File: src/rtl/dlfloat16_pkg.sv
// Shared constants for the DLfloat16 output stage.
//   DLF_*         : packed-format constants (NaN pattern, max exponent,
//                   largest finite mantissa at the max exponent)
//   RNE..RDN      : rounding-mode encodings
//   EXC_*         : bit positions in the 5-bit exception vector
//                   {invalid, inexact, overflow, underflow, div_zero}
//   dlf_ext_t     : 20-bit extended result coming from the add/sub unit
package dlfloat16_pkg;

    localparam logic [15:0] DLF_NAN          = 16'hFFFF;
    localparam logic [5:0]  DLF_EXP_MAX      = 6'd63;
    localparam logic [8:0]  DLF_MANT_MAX_FIN = 9'h1FE;

    localparam logic [1:0] RNE = 2'b00;  // nearest, ties to even
    localparam logic [1:0] RTZ = 2'b01;  // toward zero
    localparam logic [1:0] RUP = 2'b10;  // toward +inf
    localparam logic [1:0] RDN = 2'b11;  // toward -inf

    localparam int EXC_INV = 4;
    localparam int EXC_INX = 3;
    localparam int EXC_OVF = 2;
    localparam int EXC_UNF = 1;
    localparam int EXC_DZ  = 0;

    // m[12:4] survive into the packed word, m[3:0] are guard/round/sticky
    typedef struct packed {
        logic        s;
        logic [5:0]  e;
        logic [12:0] m;
    } dlf_ext_t;

endpackage

File: src/rtl/dlfloat16_round_pack_if.sv
// Handshake bundle for dlfloat16_round_pack.
//   Input side : in_valid/in_ready, in_data (20b extended), in_exc, rounding
//                control (rnd_override, rnd_mode)
//   Output side: out_valid/out_ready, out_data (16b packed), out_exc
//   Flags      : flag_clr in, sticky_flags out
// master = producer/consumer environment, slave = the rounding block.
interface dlfloat16_round_pack_if;
    logic        in_valid;
    logic        in_ready;
    logic [19:0] in_data;
    logic [4:0]  in_exc;
    logic        rnd_override;
    logic [1:0]  rnd_mode;
    logic        out_valid;
    logic        out_ready;
    logic [15:0] out_data;
    logic [4:0]  out_exc;
    logic        flag_clr;
    logic [4:0]  sticky_flags;

    modport master (
        output in_valid, in_data, in_exc, rnd_override, rnd_mode, out_ready, flag_clr,
        input  in_ready, out_valid, out_data, out_exc, sticky_flags
    );

    modport slave (
        input  in_valid, in_data, in_exc, rnd_override, rnd_mode, out_ready, flag_clr,
        output in_ready, out_valid, out_data, out_exc, sticky_flags
    );
endinterface

File: src/rtl/dlfloat16_round_decide.sv
// Combinational rounding decision.
//   s, lsb, guard, rnd, sticky : sign, kept LSB and the three dropped-bit terms
//   mode                       : rounding mode (RNE/RTZ/RUP/RDN)
//   round_up                   : increment the kept magnitude
//   inexact                    : any dropped bit was set
module dlfloat16_round_decide
    import dlfloat16_pkg::*;
(
    input  logic       s,
    input  logic       lsb,
    input  logic       guard,
    input  logic       rnd,
    input  logic       sticky,
    input  logic [1:0] mode,
    output logic       round_up,
    output logic       inexact
);
    always_comb begin
        inexact  = guard | rnd | sticky;
        round_up = 1'b0;
        case (mode)
            RNE:     round_up = guard & (lsb | rnd | sticky);
            RTZ:     round_up = 1'b0;
            RUP:     round_up = !s & inexact;
            RDN:     round_up = s & inexact;
            default: round_up = 1'b0;
        endcase
    end
endmodule

File: src/rtl/dlfloat16_round_pack.sv
// Rounding/packing stage after the DLfloat16 add/sub unit.
//   clk, rst : rising-edge clock, synchronous active-high reset
//   bus      : slave side of dlfloat16_round_pack_if
// Two stages: S1 captures the extended result and effective rounding mode and
// forms the round-up decision; S2 applies increment/saturation/specials and
// holds the registered output until the downstream handshake.
module dlfloat16_round_pack
    import dlfloat16_pkg::*;
#(
    parameter logic [1:0] RND_DEFAULT = RNE
) (
    input  logic                 clk,
    input  logic                 rst,
    dlfloat16_round_pack_if.slave bus
);
    logic        s1_valid;
    dlf_ext_t    s1_in;
    logic [4:0]  s1_exc;
    logic [1:0]  s1_mode;
    logic        round_up;
    logic        grs;

    logic        out_valid_q;
    logic [15:0] out_data_q;
    logic [4:0]  out_exc_q;
    logic [4:0]  sticky_q;

    logic        s2_adv;
    logic        out_hs;
    logic [15:0] sum;
    logic        nan;
    logic        zero;
    logic        ovf;
    logic [4:0]  exc_own;
    logic [15:0] data_nxt;
    logic [4:0]  exc_nxt;

    // S2 can take a new entry whenever it is empty or draining this cycle
    assign s2_adv       = !out_valid_q | bus.out_ready;
    assign bus.in_ready = !s1_valid | s2_adv;
    assign out_hs       = out_valid_q & bus.out_ready;

    assign bus.out_valid    = out_valid_q;
    assign bus.out_data     = out_data_q;
    assign bus.out_exc      = out_exc_q;
    assign bus.sticky_flags = sticky_q;

    always_ff @(posedge clk) begin
        if (rst) begin
            s1_valid <= 1'b0;
        end else if (bus.in_ready) begin
            s1_valid <= bus.in_valid;
            if (bus.in_valid) begin
                s1_in   <= bus.in_data;
                s1_exc  <= bus.in_exc;
                s1_mode <= bus.rnd_override ? bus.rnd_mode : RND_DEFAULT;
            end
        end
    end

    dlfloat16_round_decide u_decide (
        .s        (s1_in.s),
        .lsb      (s1_in.m[4]),
        .guard    (s1_in.m[3]),
        .rnd      (s1_in.m[2]),
        .sticky   (|s1_in.m[1:0]),
        .mode     (s1_mode),
        .round_up (round_up),
        .inexact  (grs)
    );

    always_comb begin
        nan  = (s1_in.e == DLF_EXP_MAX) && (s1_in.m[12:4] == 9'h1FF);
        zero = (s1_in.e == 6'd0);
        // exponent and mantissa incremented together so a mantissa carry
        // bumps the exponent; bit 15 catches a carry past e=63
        sum  = {1'b0, s1_in.e, s1_in.m[12:4]} + {15'b0, round_up};
        ovf  = !nan && !zero && (sum[15] || (sum[14:0] == {DLF_EXP_MAX, 9'h1FF}));

        exc_own          = 5'b0;
        exc_own[EXC_INV] = nan;
        // zero/subnormal flushes the whole mantissa, kept bits included
        exc_own[EXC_INX] = zero ? (|s1_in.m) : (grs & !nan);
        exc_own[EXC_OVF] = ovf;
        exc_own[EXC_UNF] = 1'b0;
        exc_own[EXC_DZ]  = 1'b0;

        if (nan)       data_nxt = DLF_NAN;
        else if (zero) data_nxt = {s1_in.s, 15'b0};
        else if (ovf)  data_nxt = {s1_in.s, DLF_EXP_MAX, DLF_MANT_MAX_FIN};
        else           data_nxt = {s1_in.s, sum[14:0]};

        exc_nxt = s1_exc | exc_own;
    end

    always_ff @(posedge clk) begin
        if (rst) begin
            out_valid_q <= 1'b0;
            out_data_q  <= 16'h0000;
            out_exc_q   <= 5'b0;
            sticky_q    <= 5'b0;
        end else begin
            if (s2_adv) begin
                out_valid_q <= s1_valid;
                if (s1_valid) begin
                    out_data_q <= data_nxt;
                    out_exc_q  <= exc_nxt;
                end
            end
            // a clear wipes only what was accumulated before this cycle
            if (bus.flag_clr)
                sticky_q <= out_hs ? out_exc_q : 5'b0;
            else if (out_hs)
                sticky_q <= sticky_q | out_exc_q;
        end
    end
endmodule

File: src/flat_wrapper.sv
// flat-port wrapper written by rule: the top's interface ports become plain ports
module dlfloat16_round_pack_flat import dlfloat16_pkg::*;
#(
    parameter logic [1:0] RND_DEFAULT = RNE
)
  (clk, rst, bus_in_valid, bus_in_data, bus_in_exc, bus_rnd_override, bus_rnd_mode, bus_out_ready, bus_flag_clr, bus_in_ready, bus_out_valid, bus_out_data, bus_out_exc, bus_sticky_flags);
  dlfloat16_round_pack_if bus_i ();
  input  logic clk;
  input  logic rst;
  input wire logic [$bits(bus_i.in_valid)-1:0] bus_in_valid;
  input wire logic [$bits(bus_i.in_data)-1:0] bus_in_data;
  input wire logic [$bits(bus_i.in_exc)-1:0] bus_in_exc;
  input wire logic [$bits(bus_i.rnd_override)-1:0] bus_rnd_override;
  input wire logic [$bits(bus_i.rnd_mode)-1:0] bus_rnd_mode;
  input wire logic [$bits(bus_i.out_ready)-1:0] bus_out_ready;
  input wire logic [$bits(bus_i.flag_clr)-1:0] bus_flag_clr;
  output wire logic [$bits(bus_i.in_ready)-1:0] bus_in_ready;
  output wire logic [$bits(bus_i.out_valid)-1:0] bus_out_valid;
  output wire logic [$bits(bus_i.out_data)-1:0] bus_out_data;
  output wire logic [$bits(bus_i.out_exc)-1:0] bus_out_exc;
  output wire logic [$bits(bus_i.sticky_flags)-1:0] bus_sticky_flags;
  assign bus_i.in_valid = bus_in_valid;
  assign bus_i.in_data = bus_in_data;
  assign bus_i.in_exc = bus_in_exc;
  assign bus_i.rnd_override = bus_rnd_override;
  assign bus_i.rnd_mode = bus_rnd_mode;
  assign bus_i.out_ready = bus_out_ready;
  assign bus_i.flag_clr = bus_flag_clr;
  assign bus_in_ready = bus_i.in_ready;
  assign bus_out_valid = bus_i.out_valid;
  assign bus_out_data = bus_i.out_data;
  assign bus_out_exc = bus_i.out_exc;
  assign bus_sticky_flags = bus_i.sticky_flags;
  dlfloat16_round_pack #(.RND_DEFAULT(RND_DEFAULT)) u_core (.clk(clk), .rst(rst), .bus(bus_i));
endmodule
File: config.mk
export PLATFORM = ihp-sg13g2
export DESIGN_NAME = dlfloat16_round_pack_flat
export DESIGN_NICKNAME = d
export VERILOG_FILES = /design/src/rtl/dlfloat16_pkg.sv /design/src/rtl/dlfloat16_round_pack_if.sv /design/src/rtl/dlfloat16_round_decide.sv /design/src/rtl/dlfloat16_round_pack.sv /design/src/flat_wrapper.sv
export SDC_FILE = /design/constraint.sdc
export NUM_CORES = 1
export LEC_CHECK = 0
export ABC_CLOCK_PERIOD_IN_PS = 1200
export BUFFER_PORTS_ARGS = -buffer_cell sg13g2_buf_2
export CORE_MARGIN = 20
export CORE_UTILIZATION = 25
export CTS_CLUSTER_DIAMETER = 100
export DETAILED_ROUTE_END_ITERATION = 8
export GPL_ROUTABILITY_DRIVEN = 0
export PLACE_DENSITY = 0.55
export REMOVE_ABC_BUFFERS = 1
export SLEW_MARGIN = 30
export SYNTH_ARGS = -nofsm -noshare
export SYNTH_HDL_FRONTEND = slang
export SYNTH_SLANG_ARGS = --single-unit
File: constraint.sdc
create_clock -name clk -period 1.2 [get_ports clk]
set_clock_uncertainty 0.05 [all_clocks]
set_input_delay 0.06 -clock clk [delete_from_list [all_inputs] [get_ports clk]]
set_output_delay 0.06 -clock clk [all_outputs]
set_load 0.01 [all_outputs]
File: ihp-sg13g2_excerpts/config.mk
# Excerpt of ihp-sg13g2/config.mk
# The design's config.mk overrides what is set with ?=.
export DONT_USE_CELLS += \
sg13g2_lgcp_1 \
sg13g2_sighold \
sg13g2_slgcp_1 \
sg13g2_dfrbp_2
export CORE_MARGIN ?= 17.5
export PLACE_DENSITY ?= 0.65
export MIN_ROUTING_LAYER    ?= Metal2
export MAX_ROUTING_LAYER    ?= Metal5
File: ihp-sg13g2_excerpts/tech.lef
# Excerpt of ihp-sg13g2/lef/sg13g2_tech.lef
LAYER Metal2
  TYPE ROUTING ;
  DIRECTION VERTICAL ;
  PITCH 0.48 ;
  WIDTH 0.20 ;
END Metal2
LAYER Metal3
  TYPE ROUTING ;
  DIRECTION HORIZONTAL ;
  PITCH 0.42 ;
  WIDTH 0.20 ;
END Metal3
LAYER Metal4
  TYPE ROUTING ;
  DIRECTION VERTICAL ;
  PITCH 0.48 ;
  WIDTH 0.20 ;
END Metal4
LAYER Metal5
  TYPE ROUTING ;
  DIRECTION HORIZONTAL ;
  PITCH 0.42 ;
  WIDTH 0.20 ;
END Metal5
# Excerpt of ihp-sg13g2/lef/sg13g2_stdcell.lef
SITE CoreSite
  CLASS CORE ;
  SIZE 0.48 BY 3.78 ;
END CoreSite
File: ihp-sg13g2_excerpts/setRC.tcl
# Excerpt of ihp-sg13g2/setRC.tcl
# Resistance in kohm and capacitance in pF, per um of wire. Final timing uses extracted values instead.
set_layer_rc -layer Metal2 -resistance 2.53519E-03 -capacitance 1.69121E-04
set_layer_rc -layer Metal3 -resistance 1.54329E-03 -capacitance 1.82832E-04
set_layer_rc -layer Metal4 -resistance 6.31424E-04 -capacitance 1.66454E-04
set_layer_rc -layer Metal5 -resistance 6.84051E-04 -capacitance 8.57431E-05
set_wire_rc -signal -resistance 2.07259E-03 -capacitance 1.73072E-04
set_wire_rc -clock -resistance 2.48603E-03 -capacitance 1.44812E-04
File: ihp-sg13g2_excerpts/cells.lib
/* An excerpt, not the whole library; the values are those that the flow read. It holds, for a
   selection of cell families, the type with the most instances after synthesis (run 1). Some cells
   of the worst setup path after synthesis (run 1) are included. Delay tables are given for some
   arcs of that path, cut to the rows and columns near its slews and loads. Of an arc's conditions,
   only those that set its delay on the path are kept. Other cells, attributes and tables are
   omitted. */
/* ihp-sg13g2/lib/sg13g2_stdcell_typ_1p20V_25C.lib */
library (sg13g2_stdcell_typ_1p20V_25C) {
  delay_model : table_lookup;
  capacitive_load_unit (1,pf);
  leakage_power_unit : "1pW";
  time_unit : "1ns";
  voltage_unit : "1V";
  input_threshold_pct_fall : 50;
  input_threshold_pct_rise : 50;
  nom_temperature : 25;
  nom_voltage : 1.2;
  output_threshold_pct_fall : 50;
  output_threshold_pct_rise : 50;
  slew_lower_threshold_pct_fall : 20;
  slew_lower_threshold_pct_rise : 20;
  slew_upper_threshold_pct_fall : 80;
  slew_upper_threshold_pct_rise : 80;
  operating_conditions (sg13g2_stdcell_typ_1p20V_25C) {
    process : 1;
    temperature : 25;
    voltage : 1.2;
  }
  lu_table_template (TIMING_DELAY_7x7ds1) {
    variable_1 : input_net_transition;
    variable_2 : total_output_net_capacitance;
  }
  cell (sg13g2_a21oi_1) {
    area : 9.072;
    cell_leakage_power : 114.477;
    pin (Y) {
      direction : "output";
      function : "!((A1*A2)+B1)";
    }
    pin (A1) {
      direction : "input";
      capacitance : 0.00301392;
    }
    pin (A2) {
      direction : "input";
      capacitance : 0.00304949;
    }
    pin (B1) {
      direction : "input";
      capacitance : 0.00287829;
    }
  }
  cell (sg13g2_a221oi_1) {
    area : 14.5152;
    pin (Y) {
      direction : "output";
      function : "!((A1*A2)+(B1*B2)+C1)";
      timing () {
        related_pin : "B2";
        timing_sense : negative_unate;
        timing_type : combinational;
        when : "(A1 * !A2 * B1 * !C1)";
        cell_rise (TIMING_DELAY_7x7ds1) {
          index_1 ("0.0186, 0.0966");
          index_2 ("0.001, 0.0234");
          values ( \
            "0.107336, 0.3069", \
            "0.136267, 0.33759" \
          );
        }
      }
    }
    pin (A1) {
      direction : "input";
      capacitance : 0.00296655;
    }
    pin (A2) {
      direction : "input";
      capacitance : 0.00300247;
    }
    pin (B1) {
      direction : "input";
      capacitance : 0.00292453;
    }
    pin (B2) {
      direction : "input";
      capacitance : 0.00302059;
    }
    pin (C1) {
      direction : "input";
      capacitance : 0.0028559;
    }
  }
  cell (sg13g2_buf_4) {
    area : 14.5152;
    pin (X) {
      direction : "output";
      function : "A";
      timing () {
        related_pin : "A";
        timing_sense : positive_unate;
        timing_type : combinational;
        cell_fall (TIMING_DELAY_7x7ds1) {
          index_1 ("0.0186, 0.0966");
          index_2 ("0.001, 0.0936");
          values ( \
            "0.0624446, 0.126646", \
            "0.0998451, 0.165055" \
          );
        }
      }
    }
    pin (A) {
      direction : "input";
      capacitance : 0.00370215;
    }
  }
  cell (sg13g2_dfrbpq_1) {
    area : 48.9888;
    cell_leakage_power : 510.516;
    pin (Q) {
      direction : "output";
      function : "IQ";
    }
    pin (CLK) {
      direction : "input";
      capacitance : 0.00276968;
    }
    pin (D) {
      direction : "input";
      capacitance : 0.00141962;
    }
    pin (RESET_B) {
      direction : "input";
      capacitance : 0.00508666;
    }
    ff (IQ,IQN) {
      clear : "RESET_B'";
      clocked_on : "CLK";
      next_state : "D";
    }
  }
  cell (sg13g2_inv_1) {
    area : 5.4432;
    cell_leakage_power : 63.0032;
    pin (Y) {
      direction : "output";
      function : "!(A)";
    }
    pin (A) {
      direction : "input";
      capacitance : 0.00286745;
    }
  }
  cell (sg13g2_mux2_1) {
    area : 18.144;
    cell_leakage_power : 246.339;
    pin (X) {
      direction : "output";
      function : "(!S*A0)+(S*A1)";
    }
    pin (A0) {
      direction : "input";
      capacitance : 0.00278055;
    }
    pin (A1) {
      direction : "input";
      capacitance : 0.00288461;
    }
    pin (S) {
      direction : "input";
      capacitance : 0.00505031;
    }
  }
  cell (sg13g2_nand2_1) {
    area : 7.2576;
    cell_leakage_power : 81.2456;
    pin (Y) {
      direction : "output";
      function : "!(A*B)";
    }
    pin (A) {
      direction : "input";
      capacitance : 0.00288593;
    }
    pin (B) {
      direction : "input";
      capacitance : 0.00297812;
    }
  }
  cell (sg13g2_nor4_1) {
    area : 10.8864;
    pin (Y) {
      direction : "output";
      function : "!(A+B+C+D)";
      timing () {
        related_pin : "A";
        timing_sense : negative_unate;
        timing_type : combinational;
        cell_rise (TIMING_DELAY_7x7ds1) {
          index_1 ("0.0186, 0.0966, 0.174");
          index_2 ("0.001, 0.0234, 0.039");
          values ( \
            "0.11587, 0.382602, 0.56597", \
            "0.141161, 0.408673, 0.592505", \
            "0.158012, 0.427982, 0.612178" \
          );
        }
      }
    }
    pin (A) {
      direction : "input";
      capacitance : 0.00298675;
    }
    pin (B) {
      direction : "input";
      capacitance : 0.003003;
    }
    pin (C) {
      direction : "input";
      capacitance : 0.00297233;
    }
    pin (D) {
      direction : "input";
      capacitance : 0.00283259;
    }
  }
  cell (sg13g2_or3_1) {
    area : 12.7008;
    pin (X) {
      direction : "output";
      function : "(A+B+C)";
      timing () {
        related_pin : "B";
        timing_sense : positive_unate;
        timing_type : combinational;
        cell_fall (TIMING_DELAY_7x7ds1) {
          index_1 ("0.0186, 0.0966, 0.174");
          index_2 ("0.001, 0.0234");
          values ( \
            "0.128107, 0.203094", \
            "0.156272, 0.231527", \
            "0.177169, 0.254006" \
          );
        }
      }
    }
    pin (A) {
      direction : "input";
      capacitance : 0.00259423;
    }
    pin (B) {
      direction : "input";
      capacitance : 0.00252763;
    }
    pin (C) {
      direction : "input";
      capacitance : 0.00240308;
    }
  }
}
Yosys cells after proc, flatten, opt, wreduce, memory -nomap -nowiden

Cells that the tools add are included.

$add $sub $neg: 1
Eq/ne operators: 6
Multiplexer cells: 8
Bitwise logic cells: 14
Reductions and logical operators: 16

Operators with widths:

| operator             | count |
|---|---|
| $mux 15              | 2 |
| $add 15x1->16        | 1 |
| $mux 16              | 1 |
| $eq 15x15->1 const B | 1 |
| $mux 5               | 3 |
| $reduce_or 13->1     | 1 |
| $or 5x5->5           | 2 |
| $eq 9x9->1 const B   | 1 |
| $eq 6x6->1 const B   | 1 |
| $logic_not 6->1      | 1 |
| $or 1x1->1           | 6 |
| $and 1x1->1          | 5 |
| $logic_not 1->1      | 5 |
| $eq 2x2->1 const B   | 2 |
| $pmux 1 s4           | 1 |
| $logic_and 1x1->1    | 3 |
| $reduce_and 3->1     | 1 |
| $eq 2x1->1 const B   | 1 |
| $logic_not 2->1      | 1 |
| $reduce_and 2->1     | 1 |
| $reduce_bool 2->1    | 1 |
| $reduce_or 2->1      | 1 |
| $logic_or 1x1->1     | 1 |
| $mux 1               | 1 |
| $not 1->1            | 1 |

Flip-flop bits (word level): 55
Bits of input ports: 33
Output and inout bits: 28
Logic and storage cells: 55

Depth between registers and ports, before layout

Gate-level depths: netlist (run 1).

Depth in word-level cells: 11
Mapped depth: 7
Depth with buffers taken out: 5

By module

From an unflattened synthesis (run 1), not the netlist that was laid out.

Cells, all modules: 246
Area, all modules: 4,737.2 um^2

Modules (own cells, without submodules):

| module                 | instances | cells an instance | area an instance (um^2) | sequential area each (um^2) |
|---|---|---|---|---|
| dlfloat16_round_pack   | 1         | 236               | 4,637.4                 | 2,694.4 |
| dlfloat16_round_decide | 1         | 10                | 99.8                    | 0.0 |

Worst setup path after synthesis (run 1)

Ideal clock, no wire load.

Path type: register to register
Start: register u_core.s1_in[4] (netlist name)
End: register u_core.out_data_q[9], in the netlist u_core.bus.out_data[9]
Setup time: 0.138 ns
Arrival: 1.043 ns
Data required time: 1.012 ns
Slack: -0.032 ns
Stages on the path, launching flop included: 7
Buffers on the path: 1
Period minus slack after synthesis: 1.232 ns
Cells stage by stage: dfrbpq_1 -> nand2_2 -> or3_1 -> buf_4 -> nor4_1 -> mux2_1 -> a221oi_1

Longest elaborated chain between the ends: 11
Elaborated cells between the ends (all ways): 15
Classes of those cells: add/sub: 1; eq/ne: 2; mux: 4; bitwise: 3; reduce/logical: 5

RTL lines:

| element                  | RTL line                     | text |
|---|---|---|
| from (decl)              | dlfloat16_round_pack.sv:17   | `dlf_ext_t s1_in;` |
| from (signal assigned)   | dlfloat16_round_pack.sv:54   | `s1_in <= bus.in_data;` |
| $or 1x1->1 (2 in series) | dlfloat16_round_decide.sv:22 | `RNE: round_up = guard & (lsb \| rnd \| sticky);` |
| $and 1x1->1              | dlfloat16_round_decide.sv:22 |  |
| $pmux 1 s4               | dlfloat16_round_decide.sv:21 | `case (mode)` |
| $add 15x1->16            | dlfloat16_round_pack.sv:77   | `sum = {1'b0, s1_in.e, s1_in.m[12:4]} + {15'b0, round_up};` |
| $eq 15x15->1             | dlfloat16_round_pack.sv:78   | `ovf = !nan && !zero && (sum[15] \|\| (sum[14:0] == {DLF_EXP_MAX, 9'h1FF}));` |
| $logic_or 1x1->1         | dlfloat16_round_pack.sv:78   |  |
| $logic_and 1x1->1        | dlfloat16_round_pack.sv:78   |  |
| $mux 15                  | dlfloat16_round_pack.sv:90   | `else if (ovf) data_nxt = {s1_in.s, DLF_EXP_MAX, DLF_MANT_MAX_FIN};` |
| $mux 15                  | dlfloat16_round_pack.sv:89   | `else if (zero) data_nxt = {s1_in.s, 15'b0};` |
| $mux 16 *                | dlfloat16_round_pack.sv:88   | `if (nan) data_nxt = DLF_NAN;` |
| to (signal assigned)     | dlfloat16_round_pack.sv:106  | `out_data_q <= data_nxt;` |
| to (decl)                | dlfloat16_round_pack.sv:24   | `logic [15:0] out_data_q;` |

Every way passes the cells marked *; elsewhere a longest branch is shown, timed or not.
A chain may end at the register's enable or synchronous reset.

Worst setup path in the final report (run 1)

Start: register u_core.s1_in[7] (netlist name)
End: register u_core.out_data_q[13], in the netlist u_core.bus.out_data[13]

Longest elaborated chain between the ends: 8
Elaborated cells between the ends (all ways): 11
Classes of those cells: add/sub: 1; eq/ne: 2; mux: 3; reduce/logical: 5

RTL lines:

| element                                                               | RTL line |
|---|---|
| parallel branches: the longest is 7 deep, another holds $add 15x1->16 | - |
| $mux 16 *                                                             | dlfloat16_round_pack.sv:88 |

Every way passes the cells marked *.

The excerpt's cells in the synthesized netlist (run 1)

Instances and area:

| library cell     | count | area of all instances (um^2) |
|---|---|---|
| dfrbpq_1         | 55    | 2,694.4 |
| mux2_1           | 26    | 471.7 |
| nand2_1          | 25    | 181.4 |
| inv_1            | 23    | 125.2 |
| a21oi_1          | 21    | 190.5 |
| nor4_1           | 17    | 185.1 |
| a221oi_1         | 5     | 72.6 |
| buf_4            | 2     | 29.0 |
| or3_1            | 1     | 12.7 |
| other types (25) | 109   | 1,122.9 |
| total            | 284   | 5,085.6 |

Worst setup path after synthesis (run 1), arc by arc

Ideal clock, no wire load.

Path type: register to register
Launch clock arrival: 0.0000 ns

Arcs:

| library cell | arc    | transitions | slew at the input (ns) | fanout | output load (pF) | arc delay (ns) | output arrival (ns) |
|---|---|---|---|---|---|---|---|
| dfrbpq_1     | CLK->Q | rise->rise  | 0.0000                 | 8      | 0.0263           | 0.2205         | 0.2205 |
| nand2_2      | A->Y   | rise->fall  | 0.1148                 | 4      | 0.0116           | 0.0807         | 0.3013 |
| or3_1        | B->X   | fall->fall  | 0.0620                 | 2      | 0.0066           | 0.1625         | 0.4637 |
| buf_4        | A->X   | fall->fall  | 0.0451                 | 10     | 0.0333           | 0.0977         | 0.5614 |
| nor4_1       | A->Y   | fall->rise  | 0.0406                 | 1      | 0.0051           | 0.1718         | 0.7332 |
| mux2_1       | S->X   | rise->fall  | 0.1516                 | 1      | 0.0030           | 0.1929         | 0.9261 |
| a221oi_1     | B2->Y  | fall->rise  | 0.0354                 | 1      | 0.0014           | 0.1172         | 1.0433 |

Arrival: 1.0433 ns
Data required time: 1.0118 ns
Slack: -0.0315 ns

==> metrics.cfg, run 1 <==
[floorplanning]
initial_utilization_pct = 25.6
dieHeight_um = 183
core-area_um2 = 19900
die-area_um2 = 33400
die_x_um = 183
ios = 61
nWellTaps = 0
rows = 37

[layout]
utilization_pct = 35.3
n_antenna_cell = 0
layout-drive-gt1-share_pct = 26.8
synthToLayoutAreaGrowth_pct = 37.8
final_nets = 508

[power]
seq_power_share_pct = 61.6
p_per_area_nw_per_um2 = 651
p_leak_nw = 833
intPower_mw = 3.66
switching_power_uw = 905
vdd_drop_max_mv = 8.33
finalPower_mw = 4.56
p_comb_share_pct = 16.4
clockPowerShare_pct = 22.0
p_sw_share_pct = 19.8

[synth]
yosysTopAreaCell = dfrbpq_1
syn_inst = 284
yosysWarnings = 1
synth_top_area_share_pct = 53.0
ys_top_cells_by_area = dfrbpq_1 53%, mux2_1 9.3%, a21oi_1 3.7%
syn_area_um2 = 5090
ys_types = 34
avgSynthCellArea_um2 = 17.9
synth-seq-cells = 55
ys_seq_area_share_pct = 53.0

[worst_setup_path]
r2r-start = u_core.s1_in[7]$_DFFE_PP_
reg2reg_to = u_core.bus.out_data[13]$_SDFFE_PP0P_
critical_path_depth = 7
crit_path_max_fanout = 4
crit_type = flip-flop to flip-flop
slowest_delay_ns = 0.22
crit_start = u_core.s1_in[7]$_DFFE_PP_
cp.required_ns = 1.18
crit_path_end_kind = flip-flop
crit_arrival_ns = 1.20
r2r_cells = 7
path_cells = nand2_2, or3_2, buf_1, nor4_2, buf_2, nor3_1, nor4_1
crit_family = simple AND/OR/NAND/NOR gates
path_buf_inv = 2
cp-endpoint = u_core.bus.out_data[13]$_SDFFE_PP0P_
cp_slowest_cell = or3_2
reg2reg_slack_ns = -0.02
worstSetupStartpointType = flip-flop

[clock_tree]
cts_tree = built
cts.sinks = 55
cts_buffer_depth = 2
cts_buffers = 9
clk_pin_slew_worst_paths_ns = 0.03
clock-root-buffer = buf_8
clk_latency_ns = 0.18
htree_levels = 3

[sta]
period_minus_slack_ns = 1.22
relSlewSlack_pct = 91.3
drv_slew = 0
finalCritPeriodShare_pct = 101
drv_fanout = 0
layout_setup_ws_ns = -0.0176
finalSetupViolations = 4
setup_tns_ns = -0.0385
rsz0062_at_grt = yes
hold_viol = 0
fmax_mhz = 821
tightestPinTransition_ns = 0.219

[global_route]
grt_pass1_wl_um = 16800
first_global_vias = 2651
grt.overflow.total = 0
groute.usage.overall_pct = 4.53
grt_max_degree = 9
antenna_found_initial = 0

[run_status]
outcome = finished with violations
violations = setup timing

[routing]
routedWlPerCell_um = 23.4
antenna_left = 0
drc_errors = 0
drtIter0Drc = 71
wl_um = 11100
first_pass_iters = 4
vias = 2513
routed_via_density = 5.30

[flow_run]
cap_violations = 0

[min_path]
hp-class = input port to flip-flop

[placed_design]
portBuffers = 60
post-dp-hpwl_um = 8860

cells by family after synthesis:
group	count (synthesis)	share of synthesized area, %
DFF	55	53.0
and+or+nand+nor	109	20.2
xor gates and xnor gates	8	2.28
buffers and inverters	37	5.53
other	1	0.143
muxes	27	9.67
AOI/OAI and AO/OA	47	9.24
synthesized netlist by cell type, drive strengths merged:
master,instances
dfrbpq,55
mux2,27
nand2,27
inv,23
a21oi,21
nor2,20
nor4,17
buf,14
o21ai,14
nor3,9
nand4,8
nand3,7
xnor2,7
nand3b,6
a221oi,5
a22oi,5
and4,4
nor2b,4
nand2b,3
a21o,2
and2,2
or3,1
or4,1
tiehi,1
xor2,1
flip-flops by register name (all words and copies together) (netlist names):
signal / cells
u_core.bus.out_data: 16
u_core.bus.out_valid: 1
u_core.s1_mode: 2
u_core.s1_valid: 1
u_core.s1_exc: 5
u_core.s1_in: 20
u_core.bus.out_exc: 5
u_core.bus.sticky_flags: 5
worst reg2reg max path: stages, from the launching register on:
cell      delay (ns)
dfrbpq_2        0.19
nand2_2         0.06
or3_2           0.22
buf_1           0.09
nor4_2          0.15
buf_2           0.12
nor3_1          0.04
nor4_1          0.13
worst min-delay path by stage:
| stage | start | end | slack (ns) | cells past startpoint |
|---|---|---|---|---|
| finish | bus_in_data[4] | u_core.s1_in[4]$_DFFE_PP_ | 0.02 | 2 |
| global route | bus_in_data[19] | u_core.s1_in[19]$_DFFE_PP_ | 0.003 | 2 |
| CTS | bus_in_data[16] | u_core.s1_in[16]$_DFFE_PP_ | 0.007 | 2 |
| detailed placement | rst | u_core.bus.out_exc[1]$_SDFFE_PP0P_ | 0.18 | 2 |
| global placement | rst | u_core.bus.out_exc[1]$_SDFFE_PP0P_ | 0.18 | 2 |
| floorplan | rst | u_core.bus.out_exc[0]$_SDFFE_PP0P_ | 0.06 | 1 |
power groups by stage:
| stage | Combinational (mW) | Clock [mW] | Sequential (mW) |
|---|---|---|---|
| 6_report | 0.748 | 1.00 | 2.81 |
| 2_1_floorplan | 0.325 | 0 | 2.85 |
| 5_1_grt | 0.827 | 1.10 | 2.83 |
| 3_3_place_gp | 0.650 | 0 | 2.83 |
| 3_5_place_dp | 0.656 | 0 | 2.83 |
| 4_1_cts | 0.683 | 1.03 | 2.81 |
layout by cell type, fill, tap and decap left out, drive strengths merged:
cell / synthesis / routed
buf: 14 / 142
or4: 1 / 1
a21o: 2 / 2
nand3: 7 / 7
nand2b: 3 / 3
a22oi: 5 / 5
a221oi: 5 / 5
a21oi: 21 / 21
nand3b: 6 / 6
inv: 23 / 24
dlygate4sd3: 0 / 7
nand4: 8 / 8
o21ai: 14 / 14
xor2: 1 / 1
and2: 2 / 2
nor3: 9 / 9
nor2: 20 / 20
nand2: 27 / 27
mux2: 27 / 27
nor4: 17 / 17
and4: 4 / 4
dfrbpq: 55 / 55
xnor2: 7 / 7
nor2b: 4 / 4
tiehi: 1 / 55
or3: 1 / 1
metrics by stage:
| stage | hold WS (ns) | std cells | setup slack (ns) | cell area, um^2 |
|---|---|---|---|---|
| after floorplan | 0.0627 | 324 | -0.571 | 5320 |
| after global placement | 0.179 | 443 | -0.0466 | 6350 |
| after detailed placement | 0.178 | 443 | -0.0544 | 6350 |
| after CTS | 0.00712 | 461 | -0.0418 | 6750 |
| after global routing | 0.00284 | 474 | -0.0974 | 7010 |
| final | 0.0208 | 474 | -0.0176 | 7010 |
area by class of cell:
type                            count  area (um^2)
Clock buffer                        9          212
Clock inverter                      1         5.44
Fill cell                        1315        12900
Inverter                           23          125
Multi-Input combinational cell    191         2240
Sequential cell                    55         2700
Tie cell                           55          399
Timing Repair Buffer              140         1330
metal layers:
metal	wire length (um)	GRT usage (%)	up-vias	part of all wire, %
Metal5	0	0	-	0
Metal4	221	0	0	2.0
Metal3	5160	7.91	40	46
Metal2	5730	10.5	1098	52
Metal1	-	-	1375	-
repair_timing:
action,4_1_cts,5_1_grt
pin swaps,2,19
resized for setup,10,29
hold buffers,6,1
setup buffers,2,14
endpoints found under the hold margin,5,1
setup endpoints to repair,14,29
No activity file was read; power rests on OpenSTA's default activity.
==> inputs of run 2 (changes only) <==
Settings changed: CAP_MARGIN set to 20, SYNTH_HIERARCHICAL set to 1.
==> metrics.cfg, run 2 <==
[sta]
fmax_mhz = 682  ; -17%
hold_viol = 0  ; unchanged
finalCritPeriodShare_pct = 122  ; +21 points
tightestPinTransition_ns = 0.220  ; +0.00111 ns
drv_slew = 0  ; unchanged
layout_setup_ws_ns = -0.266  ; -0.248 ns
drv_fanout = 0  ; unchanged
relSlewSlack_pct = 91.2  ; about the same
period_minus_slack_ns = 1.47  ; +0.248 ns
setup_tns_ns = -2.92  ; -2.88 ns
finalSetupViolations = 16  ; +12
fin_hold_ws_ns = 0.0184  ; -0.00244 ns
rsz0062_at_grt = yes

[floorplanning]
die_x_um = 178  ; -2.7%
initial_utilization_pct = 26.1  ; +0.49 points
core-area_um2 = 18200  ; -8.6%
dieHeight_um = 178  ; -2.7%
die-area_um2 = 31600  ; -5.4%
nWellTaps = 0  ; unchanged
rows = 35  ; -5.4%
ios = 61  ; unchanged

[layout]
fillCellCount = 1197  ; -9.0%
final_nets = 486  ; -4.3%
layout-drive-gt1-share_pct = 23.7  ; -3.1 points
regMostFlops = u_core/s1_in
final_cell_mix = 71 x buf_2, 55 x tiehi, 51 x dfrbpq_1
stdcell_count = 452  ; -4.6%
final_common_cell = buf_2
n_antenna_cell = 0  ; unchanged
largest_reg_flops = 20  ; unchanged
utilization_pct = 37.4  ; +2.1 points
synthToLayoutAreaGrowth_pct = 43.3

[flow_run]
cap_violations = 0  ; unchanged

[clock_tree]
clock-root-buffer = buf_4
clk_latency_ns = 0.24  ; +0.06 ns
cts_buffers = 9  ; unchanged
cts_buffer_depth = 2  ; unchanged
cts.sinks = 55  ; unchanged
clk_pin_slew_worst_paths_ns = 0.06  ; +0.03 ns
htree_levels = 3  ; unchanged
cts_tree = built

[global_route]
grt_pass1_wl_um = 15400  ; -8.6%
grt_max_degree = 9  ; unchanged
grt.overflow.total = 0  ; unchanged
groute.usage.overall_pct = 4.40  ; -0.13 points
antenna_found_initial = 0  ; unchanged
first_global_vias = 2480  ; -6.5%

[power]
vdd_drop_max_mv = 4.00  ; -52%
p_sw_share_pct = 18.6  ; -1.2 points
finalPower_mw = 4.08  ; -11%
p_per_area_nw_per_um2 = 601  ; -7.7%
seq_power_share_pct = 68.0  ; +6.4 points
clockPowerShare_pct = 16.3  ; -5.7 points
p_leak_nw = 742  ; -11%
p_comb_share_pct = 15.7  ; -0.7 points
intPower_mw = 3.32  ; -9.3%
switching_power_uw = 761  ; -16%

[placed_design]
dp.cells = 401  ; -9.5%
post-dp-hpwl_um = 8020  ; -9.5%
portBuffers = 60  ; unchanged

[worst_setup_path]
crit_type = flip-flop to flip-flop
crit_family = simple AND/OR/NAND/NOR gates
crit_path_end_kind = flip-flop
cp_slowest_cell = dfrbpq_2
slowest_delay_ns = 0.19  ; -0.03 ns
crit_path_max_fanout = 6  ; +2
path_buf_inv = 3  ; +1
path_cells = nor2_2, inv_2, nor3_2, or2_1, a221oi_1, and4_1, buf_2, buf_8, nand3_1, xnor2_1, a21oi_2, nor2_1
worstSetupStartpointType = flip-flop
cp.required_ns = 1.27  ; +0.09 ns
crit_arrival_ns = 1.54  ; +0.34 ns

[synth]
synth_top_area_share_pct = 56.9  ; +3.9 points
ys_types = 31  ; -8.8%
ys_top_cells_by_area = dfrbpq_1 57%, mux2_1 9.2%, o21ai_1 4.2%
syn_area_um2 = 4740  ; -6.8%
synth-seq-cells = 55  ; unchanged
synth_common_cells = 55 x dfrbpq_1, 24 x mux2_1, 22 x o21ai_1
ys_seq_area_share_pct = 56.9  ; +3.9 points
post-synth-top-count-cell = dfrbpq_1
avgSynthCellArea_um2 = 19.3  ; +7.5%
synthFlopType = dfrbpq_1
syn_inst = 246  ; -13%
yosysWarnings = 5  ; +4
yosysTopAreaCell = dfrbpq_1

[routing]
drc_errors = 0  ; unchanged
routed_via_density = 4.99  ; -5.9%
antenna_left = 0  ; unchanged
vias = 2256  ; -10%
wl_metal2_um = 5240  ; -8.5%
routedWlPerCell_um = 22.4  ; -4.6%
dr_wl_metal4_um = 52  ; -76%
wl_um = 10100  ; -9.0%
drtIter0Drc = 56  ; -21%
dr_wl_metal3_um = 4810  ; -6.8%
first_pass_iters = 4  ; unchanged

[min_path]
hp-class = input port to flip-flop

[run_status]
violations = setup timing
outcome = finished with violations

run 2: cell count changes after synthesis, moves of 3 or more:
cell,before,now
nor4_1,17,5
o21ai_1,14,22
xnor2_1,7,11
nand2_1,25,15
nor2b_1,3,0
inv_1,23,12
nor3_1,8,5
and2_1,2,5
nand3b_1,6,1
run 2: layer usage:
layer | part of all wire [%] | track usage (%)
Metal2 | 52 | 10.3
Metal3 | 48 | 7.63
Metal5 | 0 | 0
Metal4 | 0.51 | 0
run 2: metrics by stage:
step / instance area [um^2] / worst slack (ns)
final: 6790 / -0.266
after global routing: 6790 / -0.378
after CTS: 6670 / -0.273
after detailed placement: 5990 / -0.266
after global placement: 5990 / -0.241
after floorplan: 5010 / -0.586
run 2: final cells by class:
cell class	count	area [um^2]	area share [%]
Tie cell	55	399	5.88
Inverter	12	67.1	0.989
Clock buffer	9	131	1.92
Timing Repair Buffer	153	1580	23.3
Multi-Input combinational cell	167	1900	28.0
Sequential cell	55	2700	39.8
Clock inverter	1	5.44	0.0802
run 2: cells by family after synthesis:
group / share of synthesized area [%]
and+or+nand+nor: 15.6
muxes: 9.61
other: 0.153
AOI/OAI and AO/OA: 10.3
DFF: 56.9
buffers and inverters: 3.83
xor gates and xnor gates: 3.68
run 2: repair_timing:
item / 4_1_cts / 5_1_grt
gates resized for setup: 4 / 15
setup buffers: 6 / 5
setup endpoints to repair: 19 / 19
pin swaps: 6 / 13
hold endpoints to repair: 28 / 0
hold buffers: 30 / 0
run 2: worst reg2reg max path, stage by stage, from the launching register on:
cell and delay [ns]:
dfrbpq_2 0.19, nor2_2 0.04, inv_2 0.04, nor3_2 0.04, or2_1 0.10, a221oi_1 0.16
and4_1 0.19, buf_2 0.09, buf_8 0.08, nand3_1 0.10, xnor2_1 0.13, a21oi_2 0.08
nor2_1 0.06
run 2: path summary, 6_finish.rpt:
| path | startpoint | to | slack, ns | cells past startpoint |
|---|---|---|---|---|
| worst min register to register | u_core/s1_exc[1]$_DFFE_PP_ | u_core/bus.out_exc[1]$_SDFFE_PP0P_ | 0.25 | 2 |
| worst max-delay path | u_core/s1_in[1]$_DFFE_PP_ | u_core/bus.out_data[8]$_SDFFE_PP0P_ | -0.27 | 12 |
| worst max register to register | u_core/s1_in[1]$_DFFE_PP_ | u_core/bus.out_data[8]$_SDFFE_PP0P_ | -0.27 | 12 |
| worst min-delay path | rst | u_core/bus.out_exc[4]$_SDFFE_PP0P_ | 0.02 | 4 |
run 2: power groups by stage:
stage / Clock [mW] / Combinational (mW) / Sequential (mW)
2_1_floorplan: 0 / 0.273 / 2.83
3_3_place_gp: 0 / 0.552 / 2.80
3_5_place_dp: 0 / 0.555 / 2.81
4_1_cts: 0.699 / 0.631 / 2.77
5_1_grt: 0.762 / 0.712 / 2.79
6_report: 0.664 / 0.642 / 2.78
==> inputs of run 3 (changes only) <==
Settings changed: BUFFER_PORTS_ARGS -buffer_cell sg13g2_buf_2 to not set, DONT_BUFFER_PORTS set to 1, PLACE_DENSITY 0.55 to 0.51.
==> metrics.cfg, run 3 (same netlist as run 2, synthesis figures left out) <==
[worst_setup_path]
crit_path_frequent_cell = nor3_2
path_cells = nor2_2, inv_2, nor3_2, or2_1, a221oi_1, and4_1, nand4_1, buf_4, nor3_2, xnor2_1, a21oi_1
crit_family = simple AND/OR/NAND/NOR gates
worstSetupStartpointType = flip-flop
slowest_delay_ns = 0.20  ; about the same
path_buf_inv = 2  ; -1
crit_arrival_ns = 1.49  ; -0.05 ns
reg2reg_slack_ns = -0.23  ; +0.03 ns
cp_slowest_cell = dfrbpq_2
cp.required_ns = 1.26  ; about the same
crit_path_end_kind = flip-flop
crit_type = flip-flop to flip-flop
crit_path_max_fanout = 4  ; -2

[clock_tree]
cts.sinks = 55  ; unchanged
htree_levels = 3  ; unchanged
cts_buffer_depth = 2  ; unchanged
clk_latency_ns = 0.24  ; about the same
clk_pin_slew_worst_paths_ns = 0.05  ; about the same
clock-root-buffer = buf_4
cts_tree = built
cts_buffers = 9  ; unchanged

[sta]
fmax_mhz = 699  ; +2.4%
hold_viol = 0  ; unchanged
finalCritPeriodShare_pct = 119  ; -2.9 points
rsz0062_at_grt = yes
layout_setup_ws_ns = -0.231  ; +0.0348 ns
finalSetupViolations = 16  ; unchanged
drv_fanout = 0  ; unchanged
period_minus_slack_ns = 1.43  ; -0.0348 ns
tightestPinTransition_ns = 0.244  ; +0.0236 ns
setup_tns_ns = -2.86  ; +0.0642 ns
relSlewSlack_pct = 90.3  ; -0.94 points
drv_slew = 0  ; unchanged

[run_status]
violations = setup timing
outcome = finished with violations

[flow_run]
cap_violations = 0  ; unchanged

[layout]
layout-drive-gt1-share_pct = 12.7  ; -11 points
final_cell_mix = 55 x tiehi, 51 x buf_1, 46 x dfrbpq_1
fillCellCount = 1196  ; -0.084%
final_common_cell = tiehi
n_antenna_cell = 0  ; unchanged
largest_reg_flops = 20  ; unchanged
design_area_um2 = 6360  ; -6.4%
final_nets = 435  ; -10%
synthToLayoutAreaGrowth_pct = 34.2
regMostFlops = u_core/s1_in

[global_route]
grt_pass1_wl_um = 14900  ; -3.2%
use_metal4_pct = 0  ; unchanged
grt_use_metal2_pct = 10.2  ; -0.043 points
grt_max_degree = 14  ; +5
groute.usage.overall_pct = 4.30  ; -0.11 points
antenna_found_initial = 0  ; unchanged
grt.overflow.total = 0  ; unchanged
first_global_vias = 2264  ; -8.7%
use_metal3_pct = 7.29  ; -0.34 points
grt-busiest-layer = Metal2

[routing]
routedWlPerCell_um = 24.5  ; +9.7%
drc_errors = 0  ; unchanged
routed_via_density = 5.23  ; +4.8%
vias = 2097  ; -7.0%
antenna_left = 0  ; unchanged
wl_um = 9830  ; -2.7%
first_pass_iters = 4  ; unchanged
drtIter0Drc = 72  ; +29%

[placed_design]
post-dp-hpwl_um = 7710  ; -3.8%
dpl_cell_area_um2 = 5430  ; -9.3%
portBuffers = 0  ; -100%

[power]
p_per_area_nw_per_um2 = 643  ; +7.0%
vdd_drop_max_mv = 8.40  ; +110%
p_leak_nw = 767  ; +3.4%

[floorplanning]
dieHeight_um = 178  ; unchanged
ios = 61  ; unchanged
core-area_um2 = 18200  ; unchanged
die-area_um2 = 31600  ; unchanged
die_x_um = 178  ; unchanged
rows = 35  ; unchanged
initial_utilization_pct = 26.1  ; unchanged
nWellTaps = 0  ; unchanged

[min_path]
hp-class = input port to flip-flop

## run 3: changes by cell type in the layout (fill, tap and decap cells not counted), sizes merged
| cell | change |
|---|---|
| buf | -55 |
| dlygate4sd2 | +1 |
| dlygate4sd3 | +3 |
## run 3: what timing repair did
item                       4_1_cts  5_1_grt
pin swaps                       11        8
hold endpoints to repair        42        1
hold buffers                    33        1
setup endpoints to repair       17       46
gates resized for setup         10       21
setup buffers                    8        8
## run 3: metrics by stage
step                      hold WS (ns)  cells  utilization (%)  total power [mW]  setup WS, ns
final                           0.0750    401             35.0              4.09        -0.231
after global routing            0.0474    401             35.0              4.27        -0.347
after CTS                       0.0102    393             34.2              4.06        -0.270
after detailed placement        0.0718    342             29.9              3.28        -0.280
after global placement          0.0719    342             29.9              3.28        -0.270
after floorplan                 0.0627    289                -              3.10        -0.586
## run 3: path summary, 6_finish.rpt
kind,depth (start not counted),to,startpoint
worst max-delay path,11,u_core/bus.out_data[11]$_SDFFE_PP0P_,u_core/s1_in[0]$_DFFE_PP_
worst min-delay path,3,u_core/s1_exc[0]$_DFFE_PP_,bus_in_valid
worst max register to register,11,u_core/bus.out_data[11]$_SDFFE_PP0P_,u_core/s1_in[0]$_DFFE_PP_
worst min register to register,2,u_core/bus.out_exc[0]$_SDFFE_PP0P_,u_core/s1_exc[0]$_DFFE_PP_
## run 3: tightest hold or removal path, delay by kind of cell
family                 cells  cell delay, ns
multiplexers               1            0.12
buffers and inverters      1            0.10
AND/OR/NAND/NOR            1            0.05
## run 3: routing by layer
layer   routed length (um)  vias to the layer above
Metal5                   8                        -
Metal4                  13                        2
Metal2                5140                      912
Metal3                4670                        8
Metal1                   -                     1175
## run 3: cell type report
| type | count | area (um^2) | area share, % |
|---|---|---|---|
| clock buffers | 9 | 131 | 2.05 |
| inverters | 12 | 67.1 | 1.06 |
| tie cells | 55 | 399 | 6.28 |
| multi-input cells | 167 | 1900 | 29.9 |
| flip-flops and latches | 55 | 2710 | 42.6 |
| repair buffers | 102 | 1150 | 18.0 |
| clock inverters | 1 | 5.44 | 0.0856 |
## run 3: where the power goes
| part | switching (mW) | internal, mW |
|---|---|---|
| registers | 0.108 | 2.70 |
| clock network | 0.395 | 0.280 |
| logic | 0.265 | 0.336 |
| total | 0.768 | 3.32 |
